<file path="src/rtl/mem_arbiter.sv">
// mem_arbiter: round-robin two-port arbiter and sequencer for a single-port
// synchronous memory; one latched access at a time, IDLE -> ACCESS -> RESP.
module mem_arbiter #(
    parameter int ADDR_W = 10,
    parameter int DATA_W = 32
) (
    input  logic              clk,
    input  logic              rst_n,
    input  logic              req0,
    input  logic              req1,
    input  logic              we0,
    input  logic              we1,
    input  logic [ADDR_W+1:0] addr0,
    input  logic [ADDR_W+1:0] addr1,
    input  logic [DATA_W-1:0] wdata0,
    input  logic [DATA_W-1:0] wdata1,
    output logic              ack0,
    output logic              ack1,
    output logic [DATA_W-1:0] rdata,
    output logic              busy,
    output logic [ADDR_W-1:0] mem_addr,
    output logic [DATA_W-1:0] mem_wdata,
    output logic              mem_read,
    output logic              mem_write,
    input  logic [DATA_W-1:0] mem_rdata
);
    typedef enum logic [1:0] {IDLE, ACCESS, RESP} state_t;

    state_t            r_state;
    state_t            w_next;
    logic              r_last;
    logic              r_gnt;
    logic              r_op_we;
    logic [ADDR_W-1:0] r_addr;
    logic [DATA_W-1:0] r_wdata;
    logic              w_grant;
    logic              w_pick;
    logic              w_unused;

    assign w_unused = &{1'b0, addr0[1:0], addr1[1:0]};

    // Port 1 wins when alone, or on a tie when port 0 was served last.
    always_comb begin
        w_pick  = req1 && (!req0 || !r_last);
        w_grant = (r_state == IDLE) && (req0 || req1);
        w_next  = w_grant ? ACCESS : (r_state == ACCESS) ? RESP : IDLE;
    end

    always_ff @(posedge clk or negedge rst_n) begin
        if (!rst_n) begin
            r_state <= IDLE;
            r_last  <= 1'b1;
            r_gnt   <= 1'b0;
            r_op_we <= 1'b0;
            r_addr  <= '0;
            r_wdata <= '0;
        end else begin
            r_state <= w_next;
            if (w_grant) begin
                r_gnt   <= w_pick;
                r_op_we <= w_pick ? we1 : we0;
                r_addr  <= w_pick ? addr1[ADDR_W+1:2] : addr0[ADDR_W+1:2];
                r_wdata <= w_pick ? wdata1 : wdata0;
            end
            if (r_state == ACCESS)
                r_last <= r_gnt;
        end
    end

    assign mem_read  = (r_state == ACCESS) && !r_op_we;
    assign mem_write = (r_state == ACCESS) && r_op_we;
    assign mem_addr  = r_addr;
    assign mem_wdata = r_wdata;
    assign ack0      = (r_state == RESP) && !r_gnt;
    assign ack1      = (r_state == RESP) && r_gnt;
    assign busy      = r_state != IDLE;
    assign rdata     = mem_rdata;
endmodule

</file>
<file path="config.mk">
export PLATFORM = asap7
export DESIGN_NAME = mem_arbiter
export DESIGN_NICKNAME = d
export VERILOG_FILES = /design/src/rtl/mem_arbiter.sv
export SDC_FILE = /design/constraint.sdc
export NUM_CORES = 1
export LEC_CHECK = 0
export BUFFER_PORTS_ARGS = -buffer_cell BUFx2_ASAP7_75t_R
export CORE_ASPECT_RATIO = 1.5
export CORE_MARGIN = 0.5
export CORE_UTILIZATION = 44
export CORNER = BC
export DETAILED_ROUTE_END_ITERATION = 8
export PLACE_DENSITY_LB_ADDON = 0.3
export SLEW_MARGIN = 10
export SYNTH_ARGS = -nofsm -noshare
export SYNTH_HDL_FRONTEND = slang
export SYNTH_SLANG_ARGS = --single-unit
</file>
<file path="constraint.sdc">
# times in ps, capacitances in fF
create_clock -name clk -period 200 [get_ports clk]
set_clock_uncertainty 20 [all_clocks]
set_input_delay 40 -clock clk [delete_from_list [all_inputs] [get_ports clk]]
set_output_delay 40 -clock clk [all_outputs]
set_load 5 [all_outputs]
</file>
<file path="asap7_excerpts/config.mk">
# From asap7/config.mk (excerpt)
# The design's config.mk overrides what is set with ?=.
export DONT_USE_CELLS          = *x1p*_ASAP7* *xp*_ASAP7*
export DONT_USE_CELLS          += SDF* ICG*
export MIN_ROUTING_LAYER       ?= M2
export MIN_CLK_ROUTING_LAYER   ?= M4
export MAX_ROUTING_LAYER       ?= M7
</file>
<file path="asap7_excerpts/tech.lef">
# From asap7/lef/asap7_tech_1x_201209.lef (excerpt)
LAYER M1
  TYPE ROUTING ;
  DIRECTION VERTICAL ;
  PITCH 0.036 ;
  WIDTH 0.018 ;
END M1
LAYER M2
  TYPE ROUTING ;
  DIRECTION HORIZONTAL ;
  WIDTH 0.018 ;
  PITCH 0.045 0.036 ;
END M2
LAYER M3
  TYPE ROUTING ;
  DIRECTION VERTICAL ;
  PITCH 0.036 ;
  WIDTH 0.018 ;
END M3
LAYER M4
  TYPE ROUTING ;
  DIRECTION HORIZONTAL ;
  PITCH 0.048 ;
  WIDTH 0.024 ;
END M4
LAYER M5
  TYPE ROUTING ;
  DIRECTION VERTICAL ;
  PITCH 0.048 ;
  WIDTH 0.024 ;
END M5
LAYER M6
  TYPE ROUTING ;
  DIRECTION HORIZONTAL ;
  PITCH 0.064 ;
  WIDTH 0.032 ;
END M6
LAYER M7
  TYPE ROUTING ;
  DIRECTION VERTICAL ;
  PITCH 0.064 ;
  WIDTH 0.032 ;
  TYPE ROUTING ;
  DIRECTION VERTICAL ;
END M7
# From asap7/lef/asap7sc7p5t_28_R_1x_220121a.lef (excerpt)
SITE asap7sc7p5t
  CLASS CORE ;
  SIZE 0.054 BY 0.270 ;
END asap7sc7p5t
</file>
<file path="asap7_excerpts/setRC.tcl">
# From asap7/setRC.tcl (excerpt)
# kohm/um and fF/um, for estimates until the routed wires are extracted.
set_layer_rc -layer M2 -resistance 4.62311E-02 -capacitance 1.84542E-01
set_layer_rc -layer M3 -resistance 3.63251E-02 -capacitance 1.53955E-01
set_layer_rc -layer M4 -resistance 2.03083E-02 -capacitance 1.89434E-01
set_layer_rc -layer M5 -resistance 1.93005E-02 -capacitance 1.71593E-01
set_layer_rc -layer M6 -resistance 1.18619E-02 -capacitance 1.76146E-01
set_layer_rc -layer M7 -resistance 1.25311E-02 -capacitance 1.47030E-01
set_wire_rc -signal -resistance 3.23151E-02 -capacitance 1.73323E-01
set_wire_rc -clock -resistance 5.13971E-02 -capacitance 1.44549E-01
</file>
<file path="asap7_excerpts/cells.lib">
/* Excerpt of the cell library that the flow read, with its values unchanged. Cells: for some kinds
   of gate, the type with the most total area after synthesis of run 1. It also covers part of the
   worst setup path after layout of run 1. Some of that path's arcs have their delay table, in full.
   Units and nominal conditions, the same in each file, are given once. Other cells, attributes and
   tables are omitted. */
/* asap7/lib/NLDM/asap7sc7p5t_AO_RVT_FF_nldm_211120.lib.gz */
library (asap7sc7p5t_AO_RVT_FF_nldm_211120) {
  delay_model : table_lookup;
  capacitive_load_unit (1,ff);
  leakage_power_unit : "1pW";
  time_unit : "1ps";
  voltage_unit : "1V";
  input_threshold_pct_fall : 50;
  input_threshold_pct_rise : 50;
  nom_temperature : 0;
  nom_voltage : 0.77;
  output_threshold_pct_fall : 50;
  output_threshold_pct_rise : 50;
  slew_lower_threshold_pct_fall : 10;
  slew_lower_threshold_pct_rise : 10;
  slew_upper_threshold_pct_fall : 90;
  slew_upper_threshold_pct_rise : 90;
  operating_conditions (PVT_0P77V_0C) {
    process : 1;
    temperature : 0;
    voltage : 0.77;
  }
  cell (AO21x1_ASAP7_75t_R) {
    area : 0.08748;
    leakage_power () {
      value : 82.0151;
    }
    pin (Y) {
      direction : output;
      function : "(A1 * A2) + (B)";
    }
    pin (A1) {
      direction : input;
      capacitance : 0.620008;
    }
    pin (A2) {
      direction : input;
      capacitance : 0.634173;
    }
    pin (B) {
      direction : input;
      capacitance : 0.634463;
    }
  }
}
/* asap7/lib/NLDM/asap7sc7p5t_OA_RVT_FF_nldm_211120.lib.gz */
library (asap7sc7p5t_OA_RVT_FF_nldm_211120) {
  cell (OA22x2_ASAP7_75t_R) {
    area : 0.1458;
    leakage_power () {
      value : 128.565;
    }
    pin (Y) {
      direction : output;
      function : "(A1 * B1) + (A1 * B2) + (A2 * B1) + (A2 * B2)";
    }
    pin (A1) {
      direction : input;
      capacitance : 0.610814;
    }
    pin (A2) {
      direction : input;
      capacitance : 0.649591;
    }
    pin (B1) {
      direction : input;
      capacitance : 0.563203;
    }
    pin (B2) {
      direction : input;
      capacitance : 0.618206;
    }
  }
}
/* asap7/lib/NLDM/asap7sc7p5t_SIMPLE_RVT_FF_nldm_211120.lib.gz */
library (asap7sc7p5t_SIMPLE_RVT_FF_nldm_250407) {
  lu_table_template (delay_template_7x7) {
    variable_1 : input_net_transition;
    variable_2 : total_output_net_capacitance;
  }
  cell (AND2x2_ASAP7_75t_R) {
    area : 0.08748;
    cell_leakage_power : 91.3895;
    leakage_power () {
      value : 91.3895;
    }
    pin (Y) {
      direction : output;
      function : "(A * B)";
    }
    pin (A) {
      direction : input;
      capacitance : 0.565527;
    }
    pin (B) {
      direction : input;
      capacitance : 0.577011;
    }
  }
  cell (AND3x1_ASAP7_75t_R) {
    area : 0.08748;
    pin (Y) {
      direction : output;
      function : "(A * B * C)";
      timing () {
        related_pin : "A";
        timing_sense : positive_unate;
        timing_type : combinational;
        cell_rise (delay_template_7x7) {
          index_1 ("5, 10, 20, 40, 80, 160, 320");
          index_2 ("0.72, 1.44, 2.88, 5.76, 11.52, 23.04, 46.08");
          values ( \
            "16.0344, 18.6404, 23.0903, 31.0843, 46.3355, 76.5464, 136.823", \
            "17.3127, 19.9042, 24.3472, 32.3537, 47.6155, 77.8285, 138.107", \
            "19.8466, 22.4517, 26.9087, 34.9106, 50.1874, 80.3965, 140.697", \
            "23.2598, 25.891, 30.4629, 38.6268, 53.9673, 84.1819, 144.492", \
            "28.0943, 30.7526, 35.2763, 43.4149, 58.9087, 89.3045, 149.595", \
            "34.8629, 37.6854, 42.2992, 50.426, 65.7889, 96.2693, 156.899", \
            "44.3464, 47.5245, 52.4611, 60.7998, 76.2058, 106.644, 167.15" \
          );
        }
      }
    }
    pin (A) {
      direction : input;
      capacitance : 0.653322;
    }
    pin (B) {
      direction : input;
      capacitance : 0.612447;
    }
    pin (C) {
      direction : input;
      capacitance : 0.645417;
    }
  }
}
/* asap7/lib/NLDM/asap7sc7p5t_SEQ_RVT_FF_nldm_220123.lib */
library (asap7sc7p5t_SEQ_RVT_FF_nldm_220123) {
  lu_table_template (delay_template_7x7) {
    variable_1 : input_net_transition;
    variable_2 : total_output_net_capacitance;
  }
  cell (DFFASRHQNx1_ASAP7_75t_R) {
    area : 0.37908;
    leakage_power () {
      value : 190.671;
    }
    pin (QN) {
      direction : output;
      function : "IQN";
      timing () {
        related_pin : "CLK";
        timing_sense : non_unate;
        timing_type : rising_edge;
        cell_rise (delay_template_7x7) {
          index_1 ("5, 10, 20, 40, 80, 160, 320");
          index_2 ("0.72, 1.44, 2.88, 5.76, 11.52, 23.04, 46.08");
          values ( \
            "36.9439, 40.4758, 46.3054, 55.9834, 72.4464, 103.23, 163.707", \
            "38.459, 42.001, 47.8334, 57.5094, 74.0094, 104.727, 165.441", \
            "41.1668, 44.7092, 50.5411, 60.2201, 76.7139, 107.432, 168.159", \
            "45.1073, 48.6359, 54.4694, 64.1477, 80.6348, 111.372, 172.001", \
            "50.24, 53.786, 59.6159, 69.2883, 85.7843, 116.456, 177.253", \
            "56.9003, 60.432, 66.263, 75.9417, 92.3965, 123.158, 183.723", \
            "64.9872, 68.507, 74.3301, 83.9773, 100.474, 131.281, 191.669" \
          );
        }
      }
    }
    pin (CLK) {
      direction : input;
      capacitance : 0.503152;
    }
    pin (D) {
      direction : input;
      capacitance : 0.623429;
    }
    pin (RESETN) {
      direction : input;
      capacitance : 0.802909;
    }
    pin (SETN) {
      direction : input;
      capacitance : 1.16446;
    }
    ff (IQN,IQNN) {
      clear : "!SETN";
      clocked_on : "CLK";
      next_state : "!D";
      preset : "!RESETN";
    }
  }
}
</file>
; Word level (Yosys, flattened, before mapping)
; Cells that the tools add are included.
[classes]
eq_ne = 2
muxes = 5
n_reduce_logical = 14
[ops]
columns = op, count
row1 = $mux 32, 1
row2 = $mux 10, 1
row3 = $logic_and 1x1->1, 6
row4 = $logic_not 1->1, 4
row5 = $mux 2, 2
row6 = $eq 2x1->1 const B, 1
row7 = $eq 2x2->1 const B, 1
row8 = $logic_not 2->1, 1
row9 = $logic_or 1x1->1, 2
row10 = $reduce_bool 2->1, 1
row11 = $mux 1, 1
[word_totals]
regBits = 47
input_bits = 126
output_inout_bits = 79
elab_cells = 27

; Logic depth before layout (Yosys ltp)
; Gate-level depths: netlist of run 1.
[logic_depth]
word_depth = 4
ltp_mapped = 6
mapped_depth_nobuf = 4

; Worst setup path before layout of run 1
; OpenSTA, ideal clock, no wires.
[synth_timing]
kind = reg2reg
from = register r_state[0]
to = register r_addr[0] (netlist: mem_addr[0])
setup_ps = 14.7
arrival_time_ps = 154.4
required_time_ps = 165.3
setup_slack_ps = 10.9
path_stages_with_launch = 7
path_buffers = 2
synth_period_minus_slack_ps = 189.1
cell_sequence = DFFASRHQNx1 NAND2x2 AO21x1 BUFx6f INVx3 BUFx3 OA22x2
[synth_via]
elab_chain_len = 2
[synth_rtl]
columns = item, line_no
row1 = "start, declared", 29  ; state_t r_state;
row2 = "start signal, assigned", 58  ; r_state <= w_next;
row3 = $logic_not 2->1, 45  ; w_grant = (r_state == IDLE) && (req0 || req1);
row4 = $logic_and 1x1->1, 45
row5 = "end signal, assigned", 62  ; r_addr <= w_pick ? addr1[ADDR_W+1:2] : addr0[ADDR_W+1:2];
row6 = "end, declared", 34  ; logic [ADDR_W-1:0] r_addr;
; Every way passes these cells.
; A chain may end at the register's enable or synchronous reset.

; Worst setup path after layout of run 1
[layout_timing]
from = register r_state[0]
to = output ack1
[layout_via]
elab_chain_len = 2
[layout_rtl]
columns = item, line_no
row1 = $eq 2x2->1, 75  ; assign ack1 = (r_state == RESP) && r_gnt;
row2 = $logic_and 1x1->1, 75
row3 = "end, declared", 18  ; output logic ack1,
; Every way passes these cells.

; The excerpt's cells in the synthesized netlist of run 1
[synth_cell_usage]
columns = cell_type, count, area_um2
row1 = DFFASRHQNx1, 47, 17.817
row2 = OA22x2, 43, 6.269
row3 = AO21x1, 45, 3.937
row4 = AND2x2, 44, 3.849
row5 = AND3x1, 4, 0.350
row6 = types not in the excerpt (12), 105, 6.911
row7 = total, 288, 39.133

; Cell delays on the worst setup path of the routed design of run 1
; Loads are pin plus wire capacitance. Wire resistance can move a delay away from a plain table lookup.
[layout_path_start]
kind = reg2out
launch_clk_at_ps = 42.1
[layout_path_arcs]
columns = cell_type, pins, edges, input_wire_delay_ps, input_transition_ps, output_load_fF, arc_delay_ps
row1 = DFFASRHQNx1, CLK -> QN, rise -> rise, 0.0, 19.5, 1.62, 45.3
row2 = BUFx3, A -> Y, rise -> rise, 0.1, 19.5, 2.80, 17.2
row3 = BUFx6f, A -> Y, rise -> rise, 0.1, 9.2, 2.39, 12.2
row4 = AND3x1, A -> Y, rise -> rise, 0.3, 5.8, 0.84, 16.7
row5 = BUFx3, A -> Y, rise -> rise, 0.1, 9.8, 5.25, 16.8
[layout_capture]
arrival_time_ps = 151.4
required_time_ps = 140.0
setup_slack_ps = -11.4

==> impl_metrics.py, run 1 <==
metrics = {
    "sta": {
        "tightest_slew_ps": 60.9,
        "drv_slew": 0,
        "worst_hold_slack_ps": 2.98,
        "fin_crit_ps": 211,
        "rsz0062_at_grt": "true",
        "fmax_mhz": 4730,
        "setup_violations": 4,
        "setup_ws_ps": -11.4,
        "finalSetupTns_ps": -39.0,
        "slew_headroom": 0.810,
        "hold_viol": 0,
        "finalCritPeriodShare": 1.06,
    },
    "route": {
        "drt_iter0_drc": 45,
        "wl_um": 838,
        "via_count": 3170,
        "wl_m3_um": 426,
        "wl_per_cell_um": 1.57,
        "viasPerCell": 5.94,
        "drtAntennaViolNets": 0,
        "drt_first_pass_iters": 3,
        "m2_length_um": 265,
        "route.detailed.drc": 0,
        "m4WireLength_um": 78,
    },
    "synth": {
        "yosysTopAreaCellShare": 0.455,
        "ys_ff_latch": 47,
        "synth-main-ff-cell": "DFFASRHQNx1",
        "async_flop_share": 1.00,
        "yosys_warnings": 1,
        "synth_cell_types": 17,
        "avgSynthCellArea_um2": 0.136,
        "synthesis.area_um2": 39.1,
        "synth_area_leader_cell": "DFFASRHQNx1",
        "ys_top_cells_by_area": "DFFASRHQNx1 (46%), OA22x2 (16%), AO21x1 (10%)",
        "syn-instance-count": 288,
        "yosysMostFrequentCell": "INVx1",
        "synthTopCellsByCount": "INVx1 (48), DFFASRHQNx1 (47), AO21x1 (45)",
        "synth_seq_area_share": 0.455,
    },
    "pwr": {
        "ir_worst_vdd_uv": 9900,
        "p_comb_frac": 0.602,
        "powerDensity_mw_per_mm2": 44100,
        "p_sw_mw": 0.926,
        "seq_power_share": 0.303,
        "swShare": 0.399,
        "clockPowerShare": 0.095,
        "p_int_mw": 1.39,
        "leakage_nw": 25.0,
    },
    "critical_path": {
        "crit_type": "flop to primary output",
        "r2r-start": "r_state[1]",
        "slowest_stage": "DFFASRHQNx1",
        "crit_family": "buffers and inverters",
        "cpMostUsedCell": "BUFx3",
        "cpPeakStageDelay_ps": 45,
        "path_max_fanout": 3,
        "path_cells": "BUFx3 > BUFx6f > AND3x1 > BUFx3",
        "required_ps": 140,
        "rrSetupSlack_ps": 8,
        "cp.arrival_ps": 151,
        "startpoint_type": "flop",
        "crit_buf_inv": 3,
        "r2r_cells": 6,
        "cp-end-kind": "primary output",
        "rr_endpoint": "mem_wdata[3]",
    },
    "floorplanning": {
        "fp-row-count": 42,
        "start_util": 0.453,
        "die_area_um2": 109,
        "ios": 205,
        "die_w_um": 8.70,
        "coreArea_um2": 86.3,
        "die_h_um": 12.6,
    },
    "placed_design": {
        "port_buffers": 136,
        "place.gp.congestion": 0.526,
        "hpwl_um": 636,
    },
    "clocking": {
        "insertion_delay_ps": 43,
        "cts-htree-levels": 2,
        "cts_buffers": 5,
        "clockBufferDepth": 2,
        "cts_tree": "built",
        "clk_pin_slew_ps": 20,
        "root_buffer": "BUFx4",
        "clock_sinks": 47,
    },
    "worst_hold_path": {
        "hold_depth": 3,
        "holdCritPathClass": "input port to flop",
        "hp-start": "wdata0[15]",
        "whs_endpoint": "mem_wdata[15]",
    },
    "grt": {
        "first_global_vias": 3233,
        "grt_pass1_wl_um": 1360,
        "grt_max_degree": 25,
        "grt_overflow_total": 0,
        "grt_use_total": 0.0967,
    },
    "job": {
        "drv_cap": 0,
    },
    "final_layout": {
        "area_growth_pct": 34.4,
        "drive_gt1_frac": 0.573,
        "nets": 575,
        "fill_cells": 548,
        "n_antenna_cell": 0,
    },
    "outcome": {
        "status": "finished, violations left",
        "violations": "setup timing",
    },
}
registers in the layout, indices dropped and copies added, names as in the netlist:
signal and count:
r_state 2, r_last 1, r_op_we 1, mem_wdata 32, mem_addr 10, r_gnt 1
cell families (layout without fill, tap and decap cells):
logic type / count (synthesis) / in the layout / share of synthesized area
buffers and inverters: 98 / 214 / 0.158
DFF: 47 / 47 / 0.455
AOI/OAI and AO/OA: 92 / 92 / 0.272
and+or+nand+nor: 50 / 50 / 0.113
other: 1 / 47 / 0.00112
per-stage QoR:
step	setup slack (ps)	utilization	cells	total power [mW]	cell area [µm²]
final	-11.4	0.609	534	2.32	52.6
after global routing	-15.9	0.609	534	2.39	52.6
after CTS	-18.5	0.608	533	2.32	52.5
after detailed placement	17.5	0.590	519	2.09	50.9
after global placement	18.7	0.590	519	2.07	50.9
after floorplan	10.9	-	334	1.82	41.1
power by group through the flow:
stage	clock, mW	combinational, mW	sequential [mW]
finish	0.221	1.40	0.702
global route	0.233	1.45	0.710
CTS	0.225	1.39	0.705
detailed placement	0	1.37	0.719
global placement	0	1.36	0.717
floorplan	0	1.10	0.717
placed cells by master, fill, tap and decap left out:
| master | Yosys | routed |
|---|---|---|
| AND2x2 | 44 | 44 |
| AND3x1 | 4 | 4 |
| AO21x1 | 45 | 45 |
| AOI21x1 | 1 | 1 |
| BUFx2 | 40 | 136 |
| BUFx3 | 3 | 17 |
| BUFx4 | 0 | 5 |
| BUFx6f | 5 | 5 |
| BUFx8 | 0 | 2 |
| DFFASRHQNx1 | 47 | 47 |
| INVx1 | 48 | 46 |
| INVx2 | 0 | 2 |
| INVx3 | 1 | 1 |
| NAND2x2 | 1 | 1 |
| NOR2x1 | 1 | 1 |
| OA21x2 | 2 | 2 |
| OA22x2 | 43 | 43 |
| OAI21x1 | 1 | 1 |
| TIEHIx1 | 1 | 47 |
worst max path at each step:
stage / from / endpoint / slack [ps] / cells past startpoint
after CTS: r_state[1] / ack1 / -18 / 4
after floorplan: r_state[0] / mem_addr[0] / 11 / 6
after detailed placement: req0 / mem_wdata[4] / 17 / 6
after global placement: req0 / mem_wdata[4] / 19 / 6
final: r_state[0] / ack1 / -11 / 4
after global routing: r_state[1] / ack1 / -16 / 4
final cells by class:
class / instances / area (µm²) / area share
inverter: 49 / 2.20 / 0.0419
timing repair buffer: 157 / 12.1 / 0.229
clock buffer: 8 / 0.933 / 0.0177
tie: 47 / 2.06 / 0.0391
multi-input combinational: 142 / 15.1 / 0.287
tap: 84 / 2.45 / 0.0466
sequential: 47 / 17.8 / 0.339
layer usage:
layer,vias to the layer above,GRT usage,share of wire
M1,1178,-,-
M2,1636,0.181,0.32
M3,228,0.207,0.51
M4,120,0.0327,0.093
M5,8,0.0495,0.079
M6,0,0.00248,0.0012
M7,-,0,0
worst reg2reg max path: cells and delay by family (launching register included):
family,cells,stage delay (ps)
flops,1,45
buf+inv,2,40
simple gates,1,9
compound gates,3,65
what timing repair did:
item                                    in CTS  in global routing
endpoints found under the setup margin       4                  4
hold buffers                                 4                  0
hold endpoints to repair                    19                  0
pin swaps                                    0                  4
gates resized for setup                      6                  1
setup buffers                                2                  1
No activity file was read; power rests on OpenSTA's default activity.
==> run 2, diff against run 1 <==
--- a/config.mk
+++ b/config.mk
@@ -6,7 +6,7 @@
 export NUM_CORES = 1
 export LEC_CHECK = 0
 export BUFFER_PORTS_ARGS = -buffer_cell BUFx2_ASAP7_75t_R
-export CORE_ASPECT_RATIO = 1.5
+export CORE_ASPECT_RATIO = 0.6
 export CORE_MARGIN = 0.5
 export CORE_UTILIZATION = 44
 export CORNER = BC
==> run 2 against run 1 <==
The run still ends with setup timing unresolved. Final cell count decreased by 6.7%. Critical path depth unchanged. Total power down 2.4%. Global-route usage decreased by 0.34 points. First-iteration DRC count increased by 18%. Sequential share of layout area increased by 0.97 points. Wire length down 0.12%.
==> impl_metrics.py, run 2 (same netlist as run 1, synthesis figures left out) <==
metrics = {
    "clocking": {
        "clockBufferDepth": 2,
        "clk_pin_slew_ps": 18,
        "insertion_delay_ps": 42,
        "cts-htree-levels": 2,
        "root_buffer": "BUFx4",
        "clock_sinks": 47,
        "cts_buffers": 5,
        "cts_tree": "built",
    },
    "route": {
        "viasPerCell": 6.35,
        "drt_first_pass_iters": 4,
        "drtAntennaViolNets": 0,
        "m4WireLength_um": 102,
        "drt_iter0_drc": 53,
        "via_count": 3164,
        "wl_m3_um": 358,
        "m2_length_um": 324,
        "wl_per_cell_um": 1.68,
        "route.detailed.drc": 0,
        "wl_um": 837,
    },
    "critical_path": {
        "critPathLaunch": "r_state[0]",
        "path_max_fanout": 4,
        "cp.arrival_ps": 149,
        "crit_type": "flop to primary output",
        "slowest_stage": "DFFASRHQNx1",
        "crit_cells": 4,
        "rr_endpoint": "mem_wdata[24]",
        "cp-end-kind": "primary output",
        "required_ps": 140,
        "cpPeakStageDelay_ps": 45,
        "path_cells": "BUFx3 > INVx2 > AND3x1 > BUFx3",
        "r2r-start": "r_state[1]",
        "startpoint_type": "flop",
        "cpMostUsedCell": "BUFx3",
        "critical_path.endpoint": "mem_read",
        "r2r_cells": 7,
        "crit_family": "flip-flops",
        "rrSetupSlack_ps": 0.7,
        "crit_buf_inv": 3,
    },
    "sta": {
        "fmax_mhz": 4780,
        "tightest_slew_ps": 64.5,
        "finalCritPeriodShare": 1.05,
        "setup_ws_ps": -9.06,
        "slew_headroom": 0.799,
        "hold_viol": 0,
        "drv_slew": 0,
        "worst_hold_slack_ps": 4.46,
        "setup_violations": 5,
        "fin_crit_ps": 209,
        "rsz0062_at_grt": "true",
    },
    "grt": {
        "grt_max_degree": 33,
        "grt_overflow_total": 0,
        "grt_use_total": 0.0932,
        "first_global_vias": 3069,
        "grt_pass1_wl_um": 1300,
    },
    "floorplanning": {
        "die_w_um": 13.2,
        "die_area_um2": 109,
        "die_h_um": 8.30,
        "fp-row-count": 26,
        "start_util": 0.461,
        "coreArea_um2": 84.9,
        "ios": 205,
    },
    "final_layout": {
        "final_common_cell": "BUFx2",
        "seq_area_um2": 17.8,
        "largest_register_ffs": 32,
        "n_antenna_cell": 0,
        "finalCoreUtilization": 0.602,
        "area_growth_pct": 30.7,
        "fill_cells": 458,
        "final_cell_mix": "BUFx2 (137), DFFASRHQNx1 (47), TIEHIx1 (47), INVx1 (46)",
        "drive_gt1_frac": 0.572,
        "multi_input_area_um2": 15.1,
        "nets": 573,
        "fin_cells": 498,
    },
    "placed_design": {
        "place.gp.congestion": 0.530,
        "hpwl_um": 614,
        "port_buffers": 136,
        "dpl.cell_count": 485,
        "dp_slack_ps": 12.4,
    },
    "outcome": {
        "violations": "setup timing",
        "status": "finished, violations left",
    },
    "pwr": {
        "leakage_nw": 24.6,
        "ir_worst_vdd_uv": 9110,
        "power_mw": 2.26,
        "powerDensity_mw_per_mm2": 44300,
    },
    "worst_hold_path": {
        "holdCritPathClass": "input port to flop",
    },
    "job": {
        "drv_cap": 0,
    },
}
-- run 2: worst min path at each step --
| stage | startpoint | endpoint | cells past startpoint |
|---|---|---|---|
| after floorplan | rst_n | r_last | 0 |
| after global placement | r_gnt | r_last | 1 |
| after detailed placement | r_gnt | r_last | 1 |
| after CTS | wdata0[10] | mem_wdata[10] | 3 |
| after global routing | wdata0[10] | mem_wdata[10] | 3 |
| final | addr0[3] | mem_addr[1] | 3 |
-- run 2: repair_timing --
item,CTS,global route
hold buffers,4,0
setup buffers,2,1
hold endpoints to repair,20,0
resized for setup,6,2
pin swaps,2,0
endpoints found under the setup margin,4,4
-- run 2: final cells by class --
class / instances / area share
tie: 47 / 0.0402
tap: 52 / 0.0297
inverter: 49 / 0.0431
sequential: 47 / 0.348
clock buffer: 6 / 0.0114
timing repair buffer: 155 / 0.232
multi-input combinational: 142 / 0.295
-- run 2: worst reg2reg max path: stages, from the launching register on --
cell,delay (ps)
DFFASRHQNx1,45
BUFx3,16
BUFx3,13
NAND2x2,9
AO21x2,19
BUFx10,24
AO21x1,24
OA22x2,16
-- run 2: metal layers --
metal / part of all wire / vias to the layer above / global-route usage
M7: 0 / - / 0
M6: 0.0048 / 0 / 0.00676
M5: 0.055 / 28 / 0.0302
M4: 0.12 / 105 / 0.0403
M3: 0.43 / 250 / 0.166
M2: 0.39 / 1609 / 0.219
M1: - / 1172 / -
-- run 2: stage by stage --
step	TNS [ps]	cell area (µm²)
2_1_floorplan	0	41.1
3_3_place_gp	0	49.8
3_5_place_dp	0	49.8
4_1_cts	-34.3	51.0
5_1_grt	-99.3	51.1
6_report	-41.4	51.1
-- run 2: report_power, final --
part / leakage, nW / switching (mW) / internal, mW
registers: 5.70 / 0.0601 / 0.642
clock network: 0.424 / 0.104 / 0.0669
logic: 18.5 / 0.757 / 0.634
total: 24.6 / 0.921 / 1.34
